Note: the PDK is modified. The flow below ran on IHP SG13G2 with a modified .lib file, in which the cells' delays, pin capacitances and power were randomly rescaled. The results are therefore not those of the original IHP SG13G2. The other PDK files (.lef, .gds, wire RC) are unchanged.

**config.mk**
```make
export PLATFORM = ihp-sg13g2
export DESIGN_NAME = fir_filter_mac_param
export DESIGN_NICKNAME = d
export VERILOG_FILES = /design/src/rtl/fir_filter_mac_param_pkg.sv /design/src/rtl/fir_filter_mac_param_mac.sv /design/src/rtl/fir_filter_mac_param.sv
export SDC_FILE = /design/constraint.sdc
export NUM_CORES = 1
export LEC_CHECK = 0
export BUFFER_PORTS_ARGS = -buffer_cell sg13g2_buf_2
export CAP_MARGIN = 10
export CORE_AREA = 18 18 359 396
export DETAILED_ROUTE_END_ITERATION = 8
export DIE_AREA = 0 0 377 414
export LIB_FILES = /design/modified/sg13g2_stdcell_typ_1p20V_25C.lib
export PLACE_DENSITY = 0.7
export SYNTH_ARGS = -nofsm -noshare
export SYNTH_HDL_FRONTEND = slang
export SYNTH_SLANG_ARGS = --single-unit
```
**constraint.sdc**
```tcl
create_clock -name clk -period 6.25 [get_ports clk]
set_clock_uncertainty 0.05 [all_clocks]
set_input_delay 1.875 -clock clk [delete_from_list [all_inputs] [get_ports clk]]
set_output_delay 1.875 -clock clk [all_outputs]
set_load 0.05 [all_outputs]
```
**src/rtl/fir_filter_mac_param_pkg.sv**
```systemverilog
// Shared definitions for the time-multiplexed FIR filter.
//   fir_state_t : FSM encoding (IDLE / MAC / OUT)
//   acc_width   : accumulator width for given sample/coef widths and tap count
//   coef_one    : largest positive Q1.(COEF_W-1) coefficient, the reset value of h[0]
//   round_sat   : round-half-up, arithmetic shift, then clamp to a signed output range
package fir_filter_mac_param_pkg;

    typedef enum logic [1:0] {
        ST_IDLE = 2'd0,
        ST_MAC  = 2'd1,
        ST_OUT  = 2'd2
    } fir_state_t;

    // Working width for the rounding/saturation helper; wide enough for any
    // sensible DATA_W + COEF_W + log2(TAPS) combination.
    localparam int CALC_W = 64;

    function automatic int acc_width(input int data_w, input int coef_w, input int taps);
        return data_w + coef_w + $clog2(taps);
    endfunction

    function automatic logic [CALC_W-1:0] coef_one(input int coef_w);
        return (64'd1 << (coef_w - 1)) - 64'd1;
    endfunction

    // Adds half an LSB of the output scale before the arithmetic shift so the
    // result rounds to nearest (ties towards +inf), then clamps instead of wrapping.
    function automatic logic signed [CALC_W-1:0] round_sat(
        input logic signed [CALC_W-1:0] acc,
        input int                       shift,
        input int                       out_w
    );
        logic signed [CALC_W-1:0] r;
        logic signed [CALC_W-1:0] hi;
        logic signed [CALC_W-1:0] lo;
        r  = acc;
        if (shift > 0) begin
            r = (acc + (64'sd1 <<< (shift - 1))) >>> shift;
        end
        hi = (64'sd1 <<< (out_w - 1)) - 64'sd1;
        lo = -(64'sd1 <<< (out_w - 1));
        if (r > hi) begin
            r = hi;
        end else if (r < lo) begin
            r = lo;
        end
        return r;
    endfunction

endpackage

```
**src/rtl/fir_filter_mac_param_mac.sv**
```systemverilog
// Registered signed multiply-accumulate used once per tap.
//   clk, reset : clock, asynchronous active-low reset
//   clr        : load accumulator with zero (wins over en)
//   en         : accumulate x*h this cycle
//   x, h       : signed sample and coefficient
//   acc        : signed running sum
module fir_filter_mac_param_mac #(
    parameter int DATA_W = 16,
    parameter int COEF_W = 16,
    parameter int ACC_W  = 35
) (
    input  logic                     clk,
    input  logic                     reset,
    input  logic                     clr,
    input  logic                     en,
    input  logic signed [DATA_W-1:0] x,
    input  logic signed [COEF_W-1:0] h,
    output logic signed [ACC_W-1:0]  acc
);

    localparam int PROD_W = DATA_W + COEF_W;

    logic signed [PROD_W-1:0] prod;

    assign prod = x * h;

    always_ff @(posedge clk or negedge reset) begin
        if (!reset) begin
            acc <= '0;
        end else if (clr) begin
            acc <= '0;
        end else if (en) begin
            acc <= acc + ACC_W'(prod);
        end
    end

endmodule

```
**src/rtl/fir_filter_mac_param.sv**
```systemverilog
// Parametrised FIR filter with one shared multiplier stepped over TAPS cycles.
//   clk, reset           : clock, asynchronous active-low reset
//   in_valid / in_ready  : sample input handshake, data_in signed DATA_W
//   out_valid / out_ready: result handshake, data_out signed OUT_W
//   coef_we/addr/data    : runtime coefficient write (accepted only in IDLE)
//   coef_err             : one-cycle pulse when a coefficient write is dropped
//   state_dbg            : current FSM state
//
// Handshake: a transfer happens on a rising edge where valid and ready are both 1.
// in_ready is 1 only in IDLE (and never during reset). out_valid, once raised, stays
// high with data_out stable until the edge on which out_ready is 1.
//
// Timing: accept at edge 0, MAC at edges 1..TAPS, result registered and out_valid
// raised at edge TAPS+1.
module fir_filter_mac_param
    import fir_filter_mac_param_pkg::*;
#(
    parameter int DATA_W = 16,
    parameter int COEF_W = 16,
    parameter int TAPS   = 8,
    parameter int OUT_W  = 16,
    parameter int SHIFT  = 15
) (
    input  logic                       clk,
    input  logic                       reset,
    input  logic                       in_valid,
    output logic                       in_ready,
    input  logic signed [DATA_W-1:0]   data_in,
    output logic                       out_valid,
    input  logic                       out_ready,
    output logic signed [OUT_W-1:0]    data_out,
    input  logic                       coef_we,
    input  logic [$clog2(TAPS)-1:0]    coef_addr,
    input  logic signed [COEF_W-1:0]   coef_data,
    output logic                       coef_err,
    output fir_state_t                 state_dbg
);

    localparam int ACC_W = acc_width(DATA_W, COEF_W, TAPS);
    localparam int K_W   = $clog2(TAPS);
    localparam logic [K_W-1:0] K_LAST = K_W'(TAPS - 1);

    fir_state_t state;
    fir_state_t state_next;

    logic accept;
    logic mac_en;
    logic load_out;
    logic out_done;
    logic coef_ok;

    logic [K_W-1:0]            k;
    logic signed [DATA_W-1:0]  x_line [TAPS];
    logic signed [COEF_W-1:0]  h_ram  [TAPS];
    logic signed [ACC_W-1:0]   acc;
    logic signed [CALC_W-1:0]  result;

    assign in_ready  = reset && (state == ST_IDLE);
    assign state_dbg = state;
    assign coef_ok   = (state == ST_IDLE) && (32'(coef_addr) < TAPS);

    // ---------------- FSM ----------------
    always_ff @(posedge clk or negedge reset) begin
        if (!reset) begin
            state <= ST_IDLE;
        end else begin
            state <= state_next;
        end
    end

    // OUT has two phases distinguished by out_valid: first cycle registers the
    // rounded result, then it waits for the downstream handshake.
    always_comb begin
        state_next = state;
        accept     = 1'b0;
        mac_en     = 1'b0;
        load_out   = 1'b0;
        out_done   = 1'b0;
        case (state)
            ST_IDLE: begin
                if (in_valid) begin
                    accept     = 1'b1;
                    state_next = ST_MAC;
                end
            end
            ST_MAC: begin
                mac_en = 1'b1;
                if (k == K_LAST) begin
                    state_next = ST_OUT;
                end
            end
            ST_OUT: begin
                if (!out_valid) begin
                    load_out = 1'b1;
                end else if (out_ready) begin
                    out_done   = 1'b1;
                    state_next = ST_IDLE;
                end
            end
            default: begin
                state_next = ST_IDLE;
            end
        endcase
    end

    // ---------------- tap counter ----------------
    always_ff @(posedge clk or negedge reset) begin
        if (!reset) begin
            k <= '0;
        end else if (accept) begin
            k <= '0;
        end else if (mac_en) begin
            k <= k + K_W'(1);
        end
    end

    // ---------------- delay line ----------------
    always_ff @(posedge clk or negedge reset) begin
        if (!reset) begin
            for (int i = 0; i < TAPS; i++) begin
                x_line[i] <= '0;
            end
        end else if (accept) begin
            x_line[0] <= data_in;
            for (int i = 1; i < TAPS; i++) begin
                x_line[i] <= x_line[i-1];
            end
        end
    end

    // ---------------- coefficient registers ----------------
    // A write coincident with acceptance lands at edge 0, before the first MAC
    // cycle reads h[0], so it applies to that sample.
    always_ff @(posedge clk or negedge reset) begin
        if (!reset) begin
            for (int i = 0; i < TAPS; i++) begin
                if (i == 0) begin
                    h_ram[i] <= COEF_W'(coef_one(COEF_W));
                end else begin
                    h_ram[i] <= '0;
                end
            end
            coef_err <= 1'b0;
        end else begin
            coef_err <= coef_we && !coef_ok;
            if (coef_we && coef_ok) begin
                h_ram[coef_addr] <= coef_data;
            end
        end
    end

    // ---------------- multiply-accumulate ----------------
    fir_filter_mac_param_mac #(
        .DATA_W (DATA_W),
        .COEF_W (COEF_W),
        .ACC_W  (ACC_W)
    ) u_mac (
        .clk   (clk),
        .reset (reset),
        .clr   (accept),
        .en    (mac_en),
        .x     (x_line[k]),
        .h     (h_ram[k]),
        .acc   (acc)
    );

    // ---------------- output stage ----------------
    assign result = round_sat(CALC_W'(acc), SHIFT, OUT_W);

    always_ff @(posedge clk or negedge reset) begin
        if (!reset) begin
            out_valid <= 1'b0;
            data_out  <= '0;
        end else if (load_out) begin
            out_valid <= 1'b1;
            data_out  <= result[OUT_W-1:0];
        end else if (out_done) begin
            out_valid <= 1'b0;
        end
    end

endmodule

```
**ihp-sg13g2_excerpts/config.mk**
```make
# From ihp-sg13g2/config.mk (excerpt)
# A value set with ?= is a default, which the design's own settings replace.
export DONT_USE_CELLS += \
sg13g2_lgcp_1 \
sg13g2_sighold \
sg13g2_slgcp_1 \
sg13g2_dfrbp_2
export CORE_MARGIN ?= 17.5
export PLACE_DENSITY ?= 0.65
export MIN_ROUTING_LAYER    ?= Metal2
export MAX_ROUTING_LAYER    ?= Metal5
```
**ihp-sg13g2_excerpts/tech.lef**
```lef
# From ihp-sg13g2/lef/sg13g2_tech.lef (excerpt)
LAYER Metal2
  TYPE ROUTING ;
  DIRECTION VERTICAL ;
  PITCH 0.48 ;
  WIDTH 0.20 ;
END Metal2
LAYER Metal3
  TYPE ROUTING ;
  DIRECTION HORIZONTAL ;
  PITCH 0.42 ;
  WIDTH 0.20 ;
END Metal3
LAYER Metal4
  TYPE ROUTING ;
  DIRECTION VERTICAL ;
  PITCH 0.48 ;
  WIDTH 0.20 ;
END Metal4
LAYER Metal5
  TYPE ROUTING ;
  DIRECTION HORIZONTAL ;
  PITCH 0.42 ;
  WIDTH 0.20 ;
END Metal5
# From ihp-sg13g2/lef/sg13g2_stdcell.lef (excerpt)
SITE CoreSite
  CLASS CORE ;
  SIZE 0.48 BY 3.78 ;
END CoreSite
```
**ihp-sg13g2_excerpts/setRC.tcl**
```tcl
# From ihp-sg13g2/setRC.tcl (excerpt)
# Resistance in kohm and capacitance in pF, per um of wire. Final timing uses extracted values instead.
set_layer_rc -layer Metal2 -resistance 2.53519E-03 -capacitance 1.69121E-04
set_layer_rc -layer Metal3 -resistance 1.54329E-03 -capacitance 1.82832E-04
set_layer_rc -layer Metal4 -resistance 6.31424E-04 -capacitance 1.66454E-04
set_layer_rc -layer Metal5 -resistance 6.84051E-04 -capacitance 8.57431E-05
set_wire_rc -signal -resistance 2.07259E-03 -capacitance 1.73072E-04
set_wire_rc -clock -resistance 2.48603E-03 -capacitance 1.44812E-04
```
**ihp-sg13g2_excerpts/modified/cells.lib**
```liberty
/* modified .lib (not the original values) */
/* An excerpt, not the whole library; the values are the modified ones that the flow read. Cells:
   for some kinds of gate, the type with the most instances after synthesis of run 1. Some cells of
   the worst setup path after synthesis of run 1 are included. Delay tables are given for some arcs
   of that path, cut to the rows and columns near its slews and loads. Where several tables fit an
   arc's edges, the slowest sets its delay; tables that set no delay on this path are left out.
   Further tables are examples, with their first few index points only. Everything else is left out.
   */
/* /design/modified/sg13g2_stdcell_typ_1p20V_25C.lib (modified) */
library (sg13g2_stdcell_typ_1p20V_25C) {
  delay_model : table_lookup;
  capacitive_load_unit (1,pf);
  leakage_power_unit : "1pW";
  time_unit : "1ns";
  voltage_unit : "1V";
  nom_voltage : 1.2;
  power_lut_template (POWER_7x7ds1) {
    variable_1 : input_transition_time;
    variable_2 : total_output_net_capacitance;
  }
  lu_table_template (TIMING_DELAY_7x7ds1) {
    variable_1 : input_net_transition;
    variable_2 : total_output_net_capacitance;
  }
  power_lut_template (passive_POWER_7x1ds1) {
    variable_1 : input_transition_time;
  }
  cell (sg13g2_a21oi_1) {
    area : 9.072;
    cell_leakage_power : 146.531;
    pin (Y) {
      direction : "output";
      function : "!((A1*A2)+B1)";
    }
    pin (A1) {
      direction : "input";
      capacitance : 0.0029235;
      rise_capacitance : 0.00289634;
      fall_capacitance : 0.00295066;
    }
    pin (A2) {
      direction : "input";
      capacitance : 0.00295801;
      rise_capacitance : 0.00300295;
      fall_capacitance : 0.00291307;
    }
    pin (B1) {
      direction : "input";
      capacitance : 0.00279194;
      rise_capacitance : 0.00286034;
      fall_capacitance : 0.00272356;
    }
  }
  cell (sg13g2_a22oi_1) {
    area : 10.8486;
    pin (Y) {
      direction : "output";
      function : "!((A1*A2)+(B1*B2))";
      timing () {
        related_pin : "A1";
        timing_sense : negative_unate;
        timing_type : combinational;
        when : "(A2 * B1)";
        cell_rise (TIMING_DELAY_7x7ds1) {
          index_1 ("0.0186, 0.0966");
          index_2 ("0.001, 0.0234");
          values ( \
            "0.0421787, 0.144729", \
            "0.0639818, 0.170708" \
          );
        }
      }
    }
    pin (A1) {
      direction : "input";
      capacitance : 0.0030105;
      rise_capacitance : 0.00298815;
      fall_capacitance : 0.00303285;
    }
    pin (A2) {
      direction : "input";
      capacitance : 0.00300282;
      rise_capacitance : 0.00305265;
      fall_capacitance : 0.002953;
    }
    pin (B1) {
      direction : "input";
      capacitance : 0.00294673;
      rise_capacitance : 0.0030798;
      fall_capacitance : 0.00281368;
    }
    pin (B2) {
      direction : "input";
      capacitance : 0.00292493;
      rise_capacitance : 0.00298643;
      fall_capacitance : 0.00286344;
    }
  }
  cell (sg13g2_and2_1) {
    area : 9.072;
    cell_leakage_power : 231.185;
    pin (X) {
      direction : "output";
      function : "(A*B)";
      timing () {
        related_pin : "A";
        timing_sense : positive_unate;
        timing_type : combinational;
        cell_rise (TIMING_DELAY_7x7ds1) {
          index_1 ("0.0186, 0.0966");
          index_2 ("0.001, 0.0234");
          values ( \
            "0.0822089, 0.167502", \
            "0.122124, 0.208624" \
          );
        }
      }
    }
    pin (A) {
      direction : "input";
      capacitance : 0.00266969;
      rise_capacitance : 0.00267159;
      fall_capacitance : 0.00266778;
    }
    pin (B) {
      direction : "input";
      capacitance : 0.00266293;
      rise_capacitance : 0.00271897;
      fall_capacitance : 0.00260688;
    }
  }
  cell (sg13g2_buf_1) {
    area : 7.2576;
    cell_leakage_power : 169.888;
    pin (X) {
      direction : "output";
      function : "A";
    }
    pin (A) {
      direction : "input";
      capacitance : 0.00235393;
      rise_capacitance : 0.00238444;
      fall_capacitance : 0.00232341;
    }
  }
  cell (sg13g2_buf_16) {
    area : 45.36;
    pin (X) {
      direction : "output";
      function : "A";
      timing () {
        related_pin : "A";
        timing_sense : positive_unate;
        timing_type : combinational;
        cell_fall (TIMING_DELAY_7x7ds1) {
          index_1 ("0.0186, 0.0966");
          index_2 ("0.001, 0.3744");
          values ( \
            "0.0782724, 0.160654", \
            "0.124195, 0.208181" \
          );
        }
      }
    }
    pin (A) {
      direction : "input";
      capacitance : 0.0177319;
      rise_capacitance : 0.0180292;
      fall_capacitance : 0.0174346;
    }
  }
  cell (sg13g2_dfrbpq_1) {
    area : 48.9888;
    cell_leakage_power : 867.877;
    pin (Q) {
      direction : "output";
      function : "IQ";
      timing () {
        related_pin : "CLK";
        timing_sense : non_unate;
        timing_type : rising_edge;
        cell_fall (TIMING_DELAY_7x7ds1) {
          index_1 ("0.0186, 0.0966");
          index_2 ("0.001, 0.0234");
          values ( \
            "0.115714, 0.156838", \
            "0.143921, 0.18514" \
          );
        }
      }
    }
    pin (CLK) {
      direction : "input";
      capacitance : 0.0025758;
      rise_capacitance : 0.0027615;
      fall_capacitance : 0.00235916;
      internal_power () {
        rise_power (passive_POWER_7x1ds1) {
          index_1 ("0.0186, 0.0966");
          values ( \
            "0.00938978, 0.00906142" \
          );
        }
      }
    }
    pin (D) {
      direction : "input";
      capacitance : 0.00132025;
      rise_capacitance : 0.00131086;
      fall_capacitance : 0.00132964;
    }
    pin (RESET_B) {
      direction : "input";
      capacitance : 0.00473059;
      rise_capacitance : 0.00473983;
      fall_capacitance : 0.00472289;
    }
    ff (IQ,IQN) {
      clear : "RESET_B'";
      clocked_on : "CLK";
      next_state : "D";
    }
  }
  cell (sg13g2_inv_1) {
    area : 5.4432;
    cell_leakage_power : 65.5233;
    pin (Y) {
      direction : "output";
      function : "!(A)";
      timing () {
        related_pin : "A";
        timing_sense : negative_unate;
        timing_type : combinational;
        cell_rise (TIMING_DELAY_7x7ds1) {
          index_1 ("0.0186, 0.0966, 0.174");
          index_2 ("0.001, 0.0234, 0.039");
          values ( \
            "0.0143953, 0.0594278, 0.0896959", \
            "0.0278834, 0.0891653, 0.120639", \
            "0.0346215, 0.112721, 0.147866" \
          );
        }
      }
    }
    pin (A) {
      direction : "input";
      capacitance : 0.00275275;
      rise_capacitance : 0.00280243;
      fall_capacitance : 0.00270308;
    }
  }
  cell (sg13g2_mux2_1) {
    area : 18.144;
    cell_leakage_power : 371.972;
    pin (X) {
      direction : "output";
      function : "(!S*A0)+(S*A1)";
      timing () {
        related_pin : "A0";
        timing_sense : positive_unate;
        timing_type : combinational;
        cell_rise (TIMING_DELAY_7x7ds1) {
          index_1 ("0.0186, 0.0966");
          index_2 ("0.001, 0.0234");
          values ( \
            "0.0707639, 0.134018", \
            "0.102573, 0.166126" \
          );
        }
      }
      internal_power () {
        related_pin : "S";
        rise_power (POWER_7x7ds1) {
          index_1 ("0.0186, 0.0966, 0.174");
          index_2 ("0.001, 0.0234, 0.039");
          values ( \
            "0.00689835, 0.0071876, 0.0072085", \
            "0.00682893, 0.00710351, 0.0071479", \
            "0.00680521, 0.00702599, 0.00707281" \
          );
        }
      }
    }
    pin (A0) {
      direction : "input";
      capacitance : 0.00300299;
      rise_capacitance : 0.00304885;
      fall_capacitance : 0.00295713;
    }
    pin (A1) {
      direction : "input";
      capacitance : 0.00311538;
      rise_capacitance : 0.00316105;
      fall_capacitance : 0.00306971;
    }
    pin (S) {
      direction : "input";
      capacitance : 0.00545433;
      rise_capacitance : 0.00550432;
      fall_capacitance : 0.00540435;
    }
  }
  cell (sg13g2_nand2_1) {
    area : 7.2576;
    cell_leakage_power : 75.5584;
    pin (Y) {
      direction : "output";
      function : "!(A*B)";
    }
    pin (A) {
      direction : "input";
      capacitance : 0.00297251;
      rise_capacitance : 0.00301547;
      fall_capacitance : 0.00292955;
    }
    pin (B) {
      direction : "input";
      capacitance : 0.00306746;
      rise_capacitance : 0.00318891;
      fall_capacitance : 0.00294601;
    }
  }
  cell (sg13g2_nand4_1) {
    area : 10.8864;
    pin (Y) {
      direction : "output";
      function : "!(A*B*C*D)";
      timing () {
        related_pin : "C";
        timing_sense : negative_unate;
        timing_type : combinational;
        cell_fall (TIMING_DELAY_7x7ds1) {
          index_1 ("0.0186, 0.0966, 0.174");
          index_2 ("0.001, 0.0234, 0.039");
          values ( \
            "0.0926519, 0.300823, 0.444157", \
            "0.122663, 0.335909, 0.47973", \
            "0.143633, 0.366409, 0.511042" \
          );
        }
      }
    }
    pin (A) {
      direction : "input";
      capacitance : 0.00295716;
      rise_capacitance : 0.00298954;
      fall_capacitance : 0.00292477;
    }
    pin (B) {
      direction : "input";
      capacitance : 0.00310065;
      rise_capacitance : 0.00320019;
      fall_capacitance : 0.0030011;
    }
    pin (C) {
      direction : "input";
      capacitance : 0.00311994;
      rise_capacitance : 0.00323257;
      fall_capacitance : 0.00300731;
    }
    pin (D) {
      direction : "input";
      capacitance : 0.00308932;
      rise_capacitance : 0.00321491;
      fall_capacitance : 0.00296374;
    }
  }
  cell (sg13g2_nor2_1) {
    area : 7.2576;
    cell_leakage_power : 94.5328;
    pin (Y) {
      direction : "output";
      function : "!(A+B)";
    }
    pin (A) {
      direction : "input";
      capacitance : 0.00291905;
      rise_capacitance : 0.00289169;
      fall_capacitance : 0.00294641;
    }
    pin (B) {
      direction : "input";
      capacitance : 0.0028023;
      rise_capacitance : 0.00287306;
      fall_capacitance : 0.00273153;
    }
  }
  cell (sg13g2_nor4_2) {
    area : 21.7728;
    pin (Y) {
      direction : "output";
      function : "!(A+B+C+D)";
      timing () {
        related_pin : "A";
        timing_sense : negative_unate;
        timing_type : combinational;
        cell_fall (TIMING_DELAY_7x7ds1) {
          index_1 ("0.0186, 0.0966, 0.174");
          index_2 ("0.001, 0.0468");
          values ( \
            "0.0187917, 0.0572438", \
            "0.0417448, 0.0897437", \
            "0.0558099, 0.115434" \
          );
        }
      }
    }
    pin (A) {
      direction : "input";
      capacitance : 0.00552852;
      rise_capacitance : 0.00546466;
      fall_capacitance : 0.00559238;
    }
    pin (B) {
      direction : "input";
      capacitance : 0.00548847;
      rise_capacitance : 0.00547182;
      fall_capacitance : 0.00550512;
    }
    pin (C) {
      direction : "input";
      capacitance : 0.00544518;
      rise_capacitance : 0.00547214;
      fall_capacitance : 0.00541821;
    }
    pin (D) {
      direction : "input";
      capacitance : 0.00531261;
      rise_capacitance : 0.00548993;
      fall_capacitance : 0.00513529;
    }
  }
  cell (sg13g2_o21ai_1) {
    area : 9.072;
    cell_leakage_power : 179.829;
    pin (Y) {
      direction : "output";
      function : "!((A1+A2)*B1)";
      timing () {
        related_pin : "A2";
        timing_sense : negative_unate;
        timing_type : combinational;
        cell_rise (TIMING_DELAY_7x7ds1) {
          index_1 ("0.0186, 0.0966");
          index_2 ("0.001, 0.0234");
          values ( \
            "0.0602383, 0.222855", \
            "0.0905343, 0.259552" \
          );
        }
      }
    }
    pin (A1) {
      direction : "input";
      capacitance : 0.00441673;
      rise_capacitance : 0.00453808;
      fall_capacitance : 0.00429539;
    }
    pin (A2) {
      direction : "input";
      capacitance : 0.00437619;
      rise_capacitance : 0.00462108;
      fall_capacitance : 0.00413129;
    }
    pin (B1) {
      direction : "input";
      capacitance : 0.00420462;
      rise_capacitance : 0.0043225;
      fall_capacitance : 0.00408673;
    }
  }
  cell (sg13g2_or2_1) {
    area : 9.072;
    cell_leakage_power : 91.916;
    pin (X) {
      direction : "output";
      function : "(A+B)";
    }
    pin (A) {
      direction : "input";
      capacitance : 0.00303656;
      rise_capacitance : 0.00302494;
      fall_capacitance : 0.00304817;
    }
    pin (B) {
      direction : "input";
      capacitance : 0.00282546;
      rise_capacitance : 0.00288922;
      fall_capacitance : 0.00276168;
    }
  }
  cell (sg13g2_or2_2) {
    area : 10.8864;
    pin (X) {
      direction : "output";
      function : "(A+B)";
      timing () {
        related_pin : "A";
        timing_sense : positive_unate;
        timing_type : combinational;
        cell_rise (TIMING_DELAY_7x7ds1) {
          index_1 ("0.0186, 0.0966, 0.174");
          index_2 ("0.001, 0.0468, 0.078");
          values ( \
            "0.0452726, 0.0939672, 0.123652", \
            "0.073523, 0.12274, 0.152413", \
            "0.0928214, 0.143496, 0.17312" \
          );
        }
      }
    }
    pin (A) {
      direction : "input";
      capacitance : 0.00302099;
      rise_capacitance : 0.00300658;
      fall_capacitance : 0.00303542;
    }
    pin (B) {
      direction : "input";
      capacitance : 0.00280886;
      rise_capacitance : 0.00287332;
      fall_capacitance : 0.0027444;
    }
  }
  cell (sg13g2_xnor2_1) {
    area : 14.5152;
    cell_leakage_power : 212.296;
    pin (Y) {
      direction : "output";
      function : "!(A^B)";
      timing () {
        related_pin : "B";
        timing_sense : positive_unate;
        timing_type : combinational;
        when : "A";
        cell_rise (TIMING_DELAY_7x7ds1) {
          index_1 ("0.0186, 0.0966");
          index_2 ("0.001, 0.0234, 0.039");
          values ( \
            "0.0735177, 0.145688, 0.19192", \
            "0.108357, 0.182155, 0.228817" \
          );
        }
      }
      internal_power () {
        related_pin : "B";
        rise_power (POWER_7x7ds1) {
          index_1 ("0.0186, 0.0966, 0.174");
          index_2 ("0.001, 0.0234, 0.039");
          values ( \
            "0.00707965, 0.00705022, 0.00688961", \
            "0.00677955, 0.00691986, 0.00688576", \
            "0.00678451, 0.00693226, 0.00688332" \
          );
        }
      }
    }
    pin (A) {
      direction : "input";
      capacitance : 0.00601532;
      rise_capacitance : 0.00605083;
      fall_capacitance : 0.0059798;
    }
    pin (B) {
      direction : "input";
      capacitance : 0.00544449;
      rise_capacitance : 0.00546728;
      fall_capacitance : 0.0054217;
    }
  }
}
```
The following results are with the modified .lib, not the original.
## Word-level counts from Yosys, hierarchy flattened

Cells that the tools add are included.

- Bits in latches: 0
- RAM bits: 0
- Register bits after elaboration: 314
- ROM bits: 0
- Memories: 0
- Logic and storage cells: 79
- Output and inout bits: 21

- Add/sub/neg operators: 3
- Magnitude comparators: 5
- $mul: 1
- Reduce and logical (&&, ||, !) cells: 9
- Muxes and demuxes: 30
- Div/mod/pow operators: 0
- Bitwise operators: 2
- Shift operators: 0
- Eq/ne operators: 7

Operators with widths:

| operator | number |
|---|---|
| $bwmux 128 | 1 |
| $mux 16 | 7 |
| $bmux 16 s3 | 2 |
| $mux 35 | 2 |
| $demux 16 s3 | 1 |
| $add 35x16->36 const B | 1 |
| $add 35x32->35 | 1 |
| $mul 16x16->32 | 1 |
| $gt 21x16->1 const B | 1 |
| $lt 21x16->1 const B | 1 |
| $mux 1 | 10 |
| $ge 4x4->1 const B | 2 |
| $mux 2 | 4 |
| $ne 2x2->1 const B | 4 |
| $not 3->4 | 2 |
| $mux 3 | 2 |
| $pmux 2 s3 | 1 |
| $logic_and 1x1->1 | 4 |
| $lt 4x1->1 const B | 1 |
| $reduce_and 4->1 | 1 |
| $reduce_bool 2->1 | 2 |
| $add 3x1->3 const B | 1 |
| $eq 3x3->1 const B | 1 |
| $eq 2x1->1 const B | 1 |
| 3 further kinds | 3 |

## Logic depth before layout (Yosys ltp)

Gate-level depths: netlist of run 1.

- Word-level depth: 8
- Mapped depth: 43
- Depth with buffers taken out: 33

## Cells and area by module

From an unflattened synthesis of run 1, not the netlist that was laid out.

- Cells, all modules: 4096
- Area, all modules: 57509.0 um^2

By module, submodules not included:

| module | sequential area each (um^2) | cells an instance | area an instance (um^2) | times used |
|---|---|---|---|---|
| fir_filter_mac_param_mac | 1714.6 | 3200 | 33883.8 | 1 |
| fir_filter_mac_param | 13667.9 | 896 | 23625.2 | 1 |

## Worst setup path before layout of run 1

OpenSTA, ideal clock, no wires.

- Path kind: reg2reg
- From: reg k[1]
- To: reg u_mac.acc[34]
- Cell stages (with the launch flop): 40
- Data required time: 6103 ps
- Library setup time: 97 ps
- Arrival time: 4901 ps
- Path slack: 1202 ps
- Cells stage by stage: dfrbpq_1 > buf_16 > buf_16 > buf_16 > buf_8 > mux4_1 > mux2_1 > buf_1 > buf_2 > nand4_1 > a21o_1 > xor2_1 > xnor2_1 > xnor2_1 > xor2_1 > xor2_1 > xor2_1 > xor2_1 > [4 not listed] > a221oi_1 > nor3_1 > o21ai_1 > nand2_2 > a221oi_1 > buf_2 > nor4_2 > o21ai_1 > a21oi_1 > o21ai_1 > nand4_1 > a221oi_1 > or2_2 > a21o_1 > o21ai_1 > a22oi_1 > xnor2_1 > o21ai_1

- Longest elaborated chain between the ends: 8

RTL lines:

| element | RTL line | RTL |
|---|---|---|
| start, declared | fir_filter_mac_param.sv:52 | `logic [K_W-1:0] k;` |
| start signal, assigned | fir_filter_mac_param.sv:113 | `k <= k + K_W'(1);` |
| $not 3->4 (not written as such) * | fir_filter_mac_param.sv:162, fir_filter_mac_param.sv:163 |  |
| $bmux 16 s3, on equally long branches | fir_filter_mac_param.sv:162, fir_filter_mac_param.sv:163 |  |
| $mux 16, on equally long branches (2 in a row) | fir_filter_mac_param.sv:162, fir_filter_mac_param.sv:163 |  |
| $mul 16x16->32 * | fir_filter_mac_param_mac.sv:25 | `assign prod = x * h;` |
| $add 35x32->35 * | fir_filter_mac_param_mac.sv:33 | `acc <= acc + ACC_W'(prod);` |
| $mux 35 * | fir_filter_mac_param_mac.sv:32 | `end else if (en) begin` |
| $mux 35 * | fir_filter_mac_param_mac.sv:30 | `end else if (clr) begin` |
| end signal, assigned | fir_filter_mac_param_mac.sv:33 |  |
| end, declared | fir_filter_mac_param_mac.sv:18 | `output logic signed [ACC_W-1:0] acc` |

Every way passes the cells marked *; elsewhere a longest branch is shown, timed or not. The select of a mux whose other input is x is not followed.
A chain may end at the register's enable or synchronous reset.

## Final worst setup path of run 1

- From: reg k[1]
- To: reg u_mac.acc[8]

The elaborated chain is that of the path after synthesis.

## Use of the excerpt's cells after synthesis of run 1

Instances and area:

| library cell | number | total area (um^2) |
|---|---|---|
| nand2_1 | 460 | 3338.5 |
| xnor2_1 | 441 | 6401.2 |
| o21ai_1 | 396 | 3592.5 |
| dfrbpq_1 | 314 | 15382.5 |
| nor2_1 | 310 | 2249.9 |
| buf_1 | 303 | 2199.1 |
| mux2_1 | 279 | 5062.2 |
| a21oi_1 | 243 | 2204.5 |
| inv_1 | 117 | 636.9 |
| and2_1 | 112 | 1016.1 |
| a22oi_1 | 93 | 1008.9 |
| nand4_1 | 49 | 533.4 |
| or2_1 | 47 | 426.4 |
| buf_16 | 3 | 136.1 |
| nor4_2 | 2 | 43.5 |
| or2_2 | 1 | 10.9 |
| other types (21) | 932 | 12876.8 |
| all cells | 4102 | 57119.2 |

## Slew, load and delay along the worst setup path after synthesis of run 1

OpenSTA, ideal clock, no wires.

- Path kind: reg2reg
- Launch clock arrival: 0.0000 ns

Arc by arc:

| library cell | timing arc | edges | slew at the input (ns) | output load (pF) | arc delay (ns) | arrival at the output (ns) |
|---|---|---|---|---|---|---|
| dfrbpq_1 | CLK->Q | rise->fall | 0.0000 | 0.0174 | 0.1391 | 0.1391 |
| buf_16 | A->X | fall->fall | 0.0462 | 0.0622 | 0.1081 | 0.2473 |
| buf_16 | A->X | fall->fall | 0.0352 | 0.0804 | 0.1056 | 0.3529 |
| buf_16 | A->X | fall->fall | 0.0389 | 0.0733 | 0.1062 | 0.4591 |
| buf_8 | A->X | fall->fall | 0.0374 | 0.0555 | 0.1132 | 0.5723 |
| mux4_1 | S0->X | fall->rise | 0.0454 | 0.0062 | 0.1888 | 0.7611 |
| mux2_1 | A0->X | rise->rise | 0.0434 | 0.0024 | 0.0848 | 0.8459 |
| buf_1 | A->X | rise->rise | 0.0278 | 0.0092 | 0.0961 | 0.9420 |
| buf_2 | A->X | rise->rise | 0.0588 | 0.0312 | 0.1512 | 1.0933 |
| nand4_1 | C->Y | rise->fall | 0.0924 | 0.0027 | 0.1370 | 1.2303 |
| a21o_1 | A2->X | fall->fall | 0.0880 | 0.0090 | 0.1183 | 1.3486 |
| xor2_1 | A->X | fall->fall | 0.0354 | 0.0054 | 0.1146 | 1.4632 |
| [16 not listed] | n/a | n/a | n/a | n/a | n/a | n/a |
| nor4_2 | A->Y | rise->fall | 0.0502 | 0.0072 | 0.0338 | 3.8382 |
| o21ai_1 | A1->Y | fall->rise | 0.0250 | 0.0137 | 0.1628 | 4.0010 |
| a21oi_1 | A2->Y | rise->fall | 0.1758 | 0.0041 | 0.0843 | 4.0853 |
| o21ai_1 | A2->Y | fall->rise | 0.0489 | 0.0032 | 0.0882 | 4.1735 |
| nand4_1 | B->Y | rise->fall | 0.0748 | 0.0097 | 0.1884 | 4.3619 |
| a221oi_1 | C1->Y | fall->rise | 0.1703 | 0.0030 | 0.0972 | 4.4592 |
| or2_2 | A->X | rise->rise | 0.0868 | 0.0104 | 0.0801 | 4.5392 |
| a21o_1 | A2->X | rise->rise | 0.0255 | 0.0043 | 0.0765 | 4.6158 |
| o21ai_1 | B1->Y | rise->fall | 0.0291 | 0.0030 | 0.0434 | 4.6592 |
| a22oi_1 | A1->Y | fall->rise | 0.0573 | 0.0055 | 0.0739 | 4.7330 |
| xnor2_1 | B->Y | rise->rise | 0.0671 | 0.0046 | 0.1070 | 4.8400 |
| o21ai_1 | A2->Y | rise->fall | 0.0815 | 0.0013 | 0.0614 | 4.9014 |

- Arrival time: 4.9014 ns
- Data required time: 6.1033 ns
- Path slack: 1.2018 ns

The following results are with the modified .lib, not the original.
==> results of run 1 <==
## registers in the layout, summed over array words and instances, names as in the netlist
signal / count
coef_err: 1
data_out: 16
h_ram: 128
k: 3
out_valid: 1
state_dbg: 2
u_mac.acc: 35
x_line: 128
## worst reg2reg max path, delay by kind of cell, from the launching register on
family | cells | stage delay (ns)
buffers and inverters | 36 | 3.46
DFF | 1 | 0.17
and+or+nand+nor | 2 | 0.72
xor gates and xnor gates | 2 | 0.26
AOI/OAI and AO/OA | 8 | 1.09
muxes | 1 | 0.23
## cell usage in the layout (no fill, tap or decap), types with 8 or more instances in the layout
cell,synthesis,layout
dfrbpq_1,314,314
a221oi_1,97,97
nor2_1,310,310
buf_8,28,8
xnor2_1,441,441
nor4_1,10,10
nand2b_1,45,45
nand2_2,7,12
and2_1,112,110
xor2_1,137,137
buf_2,73,116
a21o_1,103,103
nor2b_1,49,49
inv_1,117,117
buf_1,303,401
buf_4,40,9
and3_1,23,23
or3_1,37,37
a22oi_1,93,93
nand3b_1,10,10
mux4_1,62,62
or2_1,47,47
mux2_1,279,275
nand3_1,154,154
o21ai_1,396,396
nor3_1,41,40
a21oi_1,243,243
nand2_1,460,455
nand4_1,49,49
buf_16,3,49
## layer usage
metal / up-vias / part of all wire, %
Metal4: 16 / 6.2
Metal2: 13240 / 50
Metal3: 971 / 44
Metal1: 14590 / -
Metal5: - / 0.058
## path summary, 6_finish.rpt
| path | from | end | slack, ns | cells after the start |
|---|---|---|---|---|
| max in group asynchronous | reset | h_ram[14] | 2.22 | 9 |
| setup reg to reg | k[1] | u_mac.acc[8] | 0.19 | 49 |
| hold / removal | data_out[8] | data_out[8] | 0.16 | 2 |
| hold reg to reg | data_out[8] | data_out[8] | 0.16 | 2 |
| setup / recovery | k[1] | u_mac.acc[8] | 0.19 | 49 |
| min in group asynchronous | reset | x_line[49] | 1.94 | 2 |
## cells by family (layout without fill, tap and decap cells)
logic type	Yosys count	in the layout	share of synthesized area, %
and+or+nand+nor	1370	1370	20.13
AOI/OAI and AO/OA	933	933	16.70
buffers and inverters	566	702	8.561
xor gates and xnor gates	578	578	14.69
DFF	314	314	26.93
muxes	341	341	13.00
## synthesized netlist by cell type (7+ instances only)
library cell,count,share of area (%)
a21o_1,103,2.3
a21oi_1,243,3.9
a221oi_1,97,2.5
a22oi_1,93,1.8
and2_1,112,1.8
and3_1,23,0.51
buf_1,303,3.8
buf_2,73,1.2
buf_4,40,1.0
buf_8,28,1.2
dfrbpq_1,314,27
inv_1,117,1.1
mux2_1,279,8.9
mux4_1,62,4.1
nand2_1,460,5.8
nand2_2,7,0.13
nand2b_1,45,0.71
nand3_1,154,2.4
nand3b_1,10,0.22
nand4_1,49,0.93
nor2_1,310,3.9
nor2b_1,49,0.78
nor3_1,41,0.65
nor4_1,10,0.19
o21ai_1,396,6.3
or2_1,47,0.75
or3_1,37,0.82
xnor2_1,441,11
xor2_1,137,3.5
## metrics by stage
step	utilization [%]	hold WS, ns
6_report	46.66	0.1561
5_1_grt	46.66	0.1686
4_1_cts	46.09	0.1600
3_5_place_dp	44.31	0.1520
3_3_place_gp	44.31	0.1496
2_1_floorplan	-	0.1728
## area by class of cell
cell class                 count  area [um^2]
fill                        7604        67930
multi-input combinational   3222        36890
sequential                   314        15380
timing repair buffer         532         4235
clock buffer                  51         2270
inverter                     119        651.4
## repair_timing
item,4_1_cts,5_1_grt
endpoints found under the setup margin,0,6
setup buffers,0,77
hold buffers,0,0
gates resized for setup,0,50
==> impl_metrics.ini, run 1 <==
[status]
status = finished, final reports clean

[floorplan]
start_util_pct = 44.85
die-height_um = 414
die_area_um2 = 156100
dieWidth_um = 377
tap-cell-count = 0
fp.coreArea_um2 = 127400
rows = 99
ioPinCount = 61

[cts]
clock_latency_ns = 0.37
clkTransAtPathRegs_ns = 0.03
cts_made_buffers = 49
h-tree-depth = 3
clockBufferDepth = 3
cts-root-buf = buf_16
cts.sinks = 314
cts_tree = built

[sta]
fin_setup_tns_ns = 0
finalCritPeriodShare_pct = 96.99
hold_viol_final = 0
drv_fanout = 0
tightestPinTransition_ns = 0.6748
setup_slack_ns = 0.1883
relSlewSlack_pct = 73.09
fmax_ghz = 0.1650
period_minus_slack_ns = 6.062
drv_slew = 0
finalSetupViolations = 0

[critical_path]
slowest_stage = nand2_1
startpoint_type = flip-flop
path_buf_inv = 36
crit_path_max_fanout = 7
crit_family = buffers and inverters
crit_top_cell = buf_1
worstSetupPathType = reg2reg
cp.required_ns = 6.48
worst_setup_path_end_kind = flip-flop
slowest_delay_ns = 0.42
cp_data_arrival_time_ns = 6.29

[grt]
use_metal2_pct = 23.30
metal4_usage_pct = 0.7511
metal3_usage_pct = 15.43
grt-ovfl-total = 0
first_global_vias = 27480
track_usage_pct = 9.661
antenna_found_initial = 0
grt_first_pass_wirelength_um = 183500
grt.busiest_layer = Metal2
grt_start_max_net_pins = 9

[synth]
syn_avg_cell_area_um2 = 13.93
synth_top_flop_cell = dfrbpq_1
syn-num-nets = 4142
ys_ff_latch = 314
syn_inst = 4102
netlist_area_um2 = 57120
synth.distinct_cells = 37
yosys_warnings = 1
ys_seq_area_share_pct = 26.93

[drt]
metal4_length_um = 7385
wirelength_um = 119800
final_antenna_net_count = 0
metal3_wirelength_um = 52660
metal2_length_um = 59700
drtIter0Drc = 2066
viasPerCell = 6.800
drtPass1Iterations = 5
routedWlPerCell_um = 28.27
route.detailed.drc = 0
num_vias = 28820

[placed_design]
io_buffers = 60
place_ws_ns = 0.2269
dp_hpwl_um = 96560
gp_congestion = 0.5257
dpl.cell_count = 4110
place_area_um2 = 56430

[cells_and_area]
drive_above_1_share_pct = 5.002
syn2layout_area_growth_pct = 4.034
nets = 4278
diodes = 0
finalInstanceArea_um2 = 59430
fin_cells = 4238

[flow_run]
maxCapViolCount = 0

[min_path]
hp-class = reg2reg
Power of run 1 is not shown: default switching activity piles up to over one toggle a cycle in this logic, so the estimate is an artifact.
==> run 2, diff against run 1 <==
--- a/config.mk
+++ b/config.mk
@@ -12,6 +12,7 @@
 export DIE_AREA = 0 0 377 414
 export LIB_FILES = /design/modified/sg13g2_stdcell_typ_1p20V_25C.lib
 export PLACE_DENSITY = 0.7
+export SETUP_SLACK_MARGIN = 0.2
 export SYNTH_ARGS = -nofsm -noshare
 export SYNTH_HDL_FRONTEND = slang
 export SYNTH_SLANG_ARGS = --single-unit
The following results are with the modified .lib, not the original.
==> run 2 against run 1 <==
Largest cell class unchanged. Die area stayed put. Maximum frequency is 2.7% higher. Core utilization is 0.51 points higher.
==> impl_metrics.ini, run 2 (synthesis gave the netlist of run 1 again) <==
[drt]
metal2_length_um = 60070
final_antenna_net_count = 0
route.detailed.drc = 0
drtIter0Drc = 2116
metal3_wirelength_um = 52610
viasPerCell = 6.777
top_layer = Metal5
routedWlPerCell_um = 28.17
num_vias = 29040
wirelength_um = 120700
drtPass1Iterations = 5
metal4_length_um = 7881

[cts]
clockBufferDepth = 3
cts_made_buffers = 49
clock_latency_ns = 0.37
cts-root-buf = buf_16
cts_hold_buf = 0
h-tree-depth = 3
cts.sinks = 314
clkTransAtPathRegs_ns = 0.03
cts_tree = built

[critical_path]
slowest_stage = mux4_1
crit_path_max_fanout = 7
path_buf_inv = 36
startpoint_type = flip-flop
crit_top_cell = buf_1
crit_family = buffers and inverters
cp_data_arrival_time_ns = 6.13
worst_setup_path_end_kind = flip-flop
slowest_delay_ns = 0.26
worstSetupPathType = reg2reg
cp.required_ns = 6.48

[floorplan]
tap-cell-count = 0
die-height_um = 414
start_util_pct = 44.85
rows = 99
dieWidth_um = 377
ioPinCount = 61
die_area_um2 = 156100
fp.coreArea_um2 = 127400

[placed_design]
place_area_um2 = 56430
dp_hpwl_um = 96560
io_buffers = 60
gp_congestion = 0.5257

[grt]
antenna_found_initial = 0
first_global_vias = 27480
grt-ovfl-total = 0
grt_start_max_net_pins = 9
track_usage_pct = 9.661
grt_first_pass_wirelength_um = 183500

[cells_and_area]
diodes = 0
top_regs = h_ram: 128 flops, x_line: 128 flops, u_mac.acc: 35 flops
layout_common_cells = nand2_1, xnor2_1, buf_1
drive_above_1_share_pct = 6.161
syn2layout_area_growth_pct = 5.174
nFillCells = 7572
finalInstanceArea_um2 = 60080
nets = 4325
layout_commonest_cell = nand2_1

[sta]
period_minus_slack_ns = 5.900
drv_fanout = 0
rsz0062_at_grt = true
drv_slew = 0
hold_viol_final = 0
fin_setup_tns_ns = 0
fmax_ghz = 0.1695
finalSetupViolations = 0
finalCritPeriodShare_pct = 94.41
tightestPinTransition_ns = 0.6480
relSlewSlack_pct = 74.16

[min_path]
hp-class = reg2reg

[flow_run]
maxCapViolCount = 0

[status]
status = finished, final reports clean
run 2: layer usage:
layer,GRT usage [%],up-vias
Metal1,-,14680
Metal2,23.30,13370
Metal3,15.43,975
Metal4,0.7511,18
Metal5,0,-
run 2: what timing repair did:
| item | in CTS | in global routing |
|---|---|---|
| setup buffers | 0 | 124 |
| gates resized for setup | 0 | 119 |
| setup endpoints to repair | 0 | 7 |
run 2: through the flow:
step                      hold slack, ns  util, %  std cells  worst slack (ns)
after floorplan                   0.1728        -       4102             1.202
after global placement            0.1496    44.31       4110            0.2799
after detailed placement          0.1520    44.31       4110            0.2269
after CTS                         0.1600    46.09       4161            0.2219
after global routing              0.1686    47.17       4285          -0.04614
final                             0.1561    47.17       4285            0.3496
run 2: area by class of cell:
class	count	area [um^2]	share of cell area, %
multi-input combinational	3222	36950	61.50
sequential	314	15390	25.61
timing repair buffer	579	4821	8.024
clock buffer	51	2270	3.778
inverter	119	653.2	1.087
run 2: worst reg2reg max path: cells and delay by family, from the launching register on:
| family | cells | stage delay [ns] |
|---|---|---|
| compound gates | 5 | 0.51 |
| xor+xnor | 2 | 0.32 |
| buf+inv | 36 | 3.51 |
| flops | 1 | 0.18 |
| mux | 2 | 0.48 |
| simple gates | 5 | 0.77 |
run 2: worst paths after layout:
check	startpoint	end	slack, ns	cells after the start
min in group asynchronous	reset	x_line[49]	1.95	2
worst min-delay path	data_out[8]	data_out[8]	0.16	2
worst max-delay path	k[1]	u_mac.acc[8]	0.35	50
worst max register to register	k[1]	u_mac.acc[8]	0.35	50
max in group asynchronous	reset	h_ram[14]	2.21	9
worst min register to register	data_out[8]	data_out[8]	0.16	2
Power of run 2 is left out for the same reason.
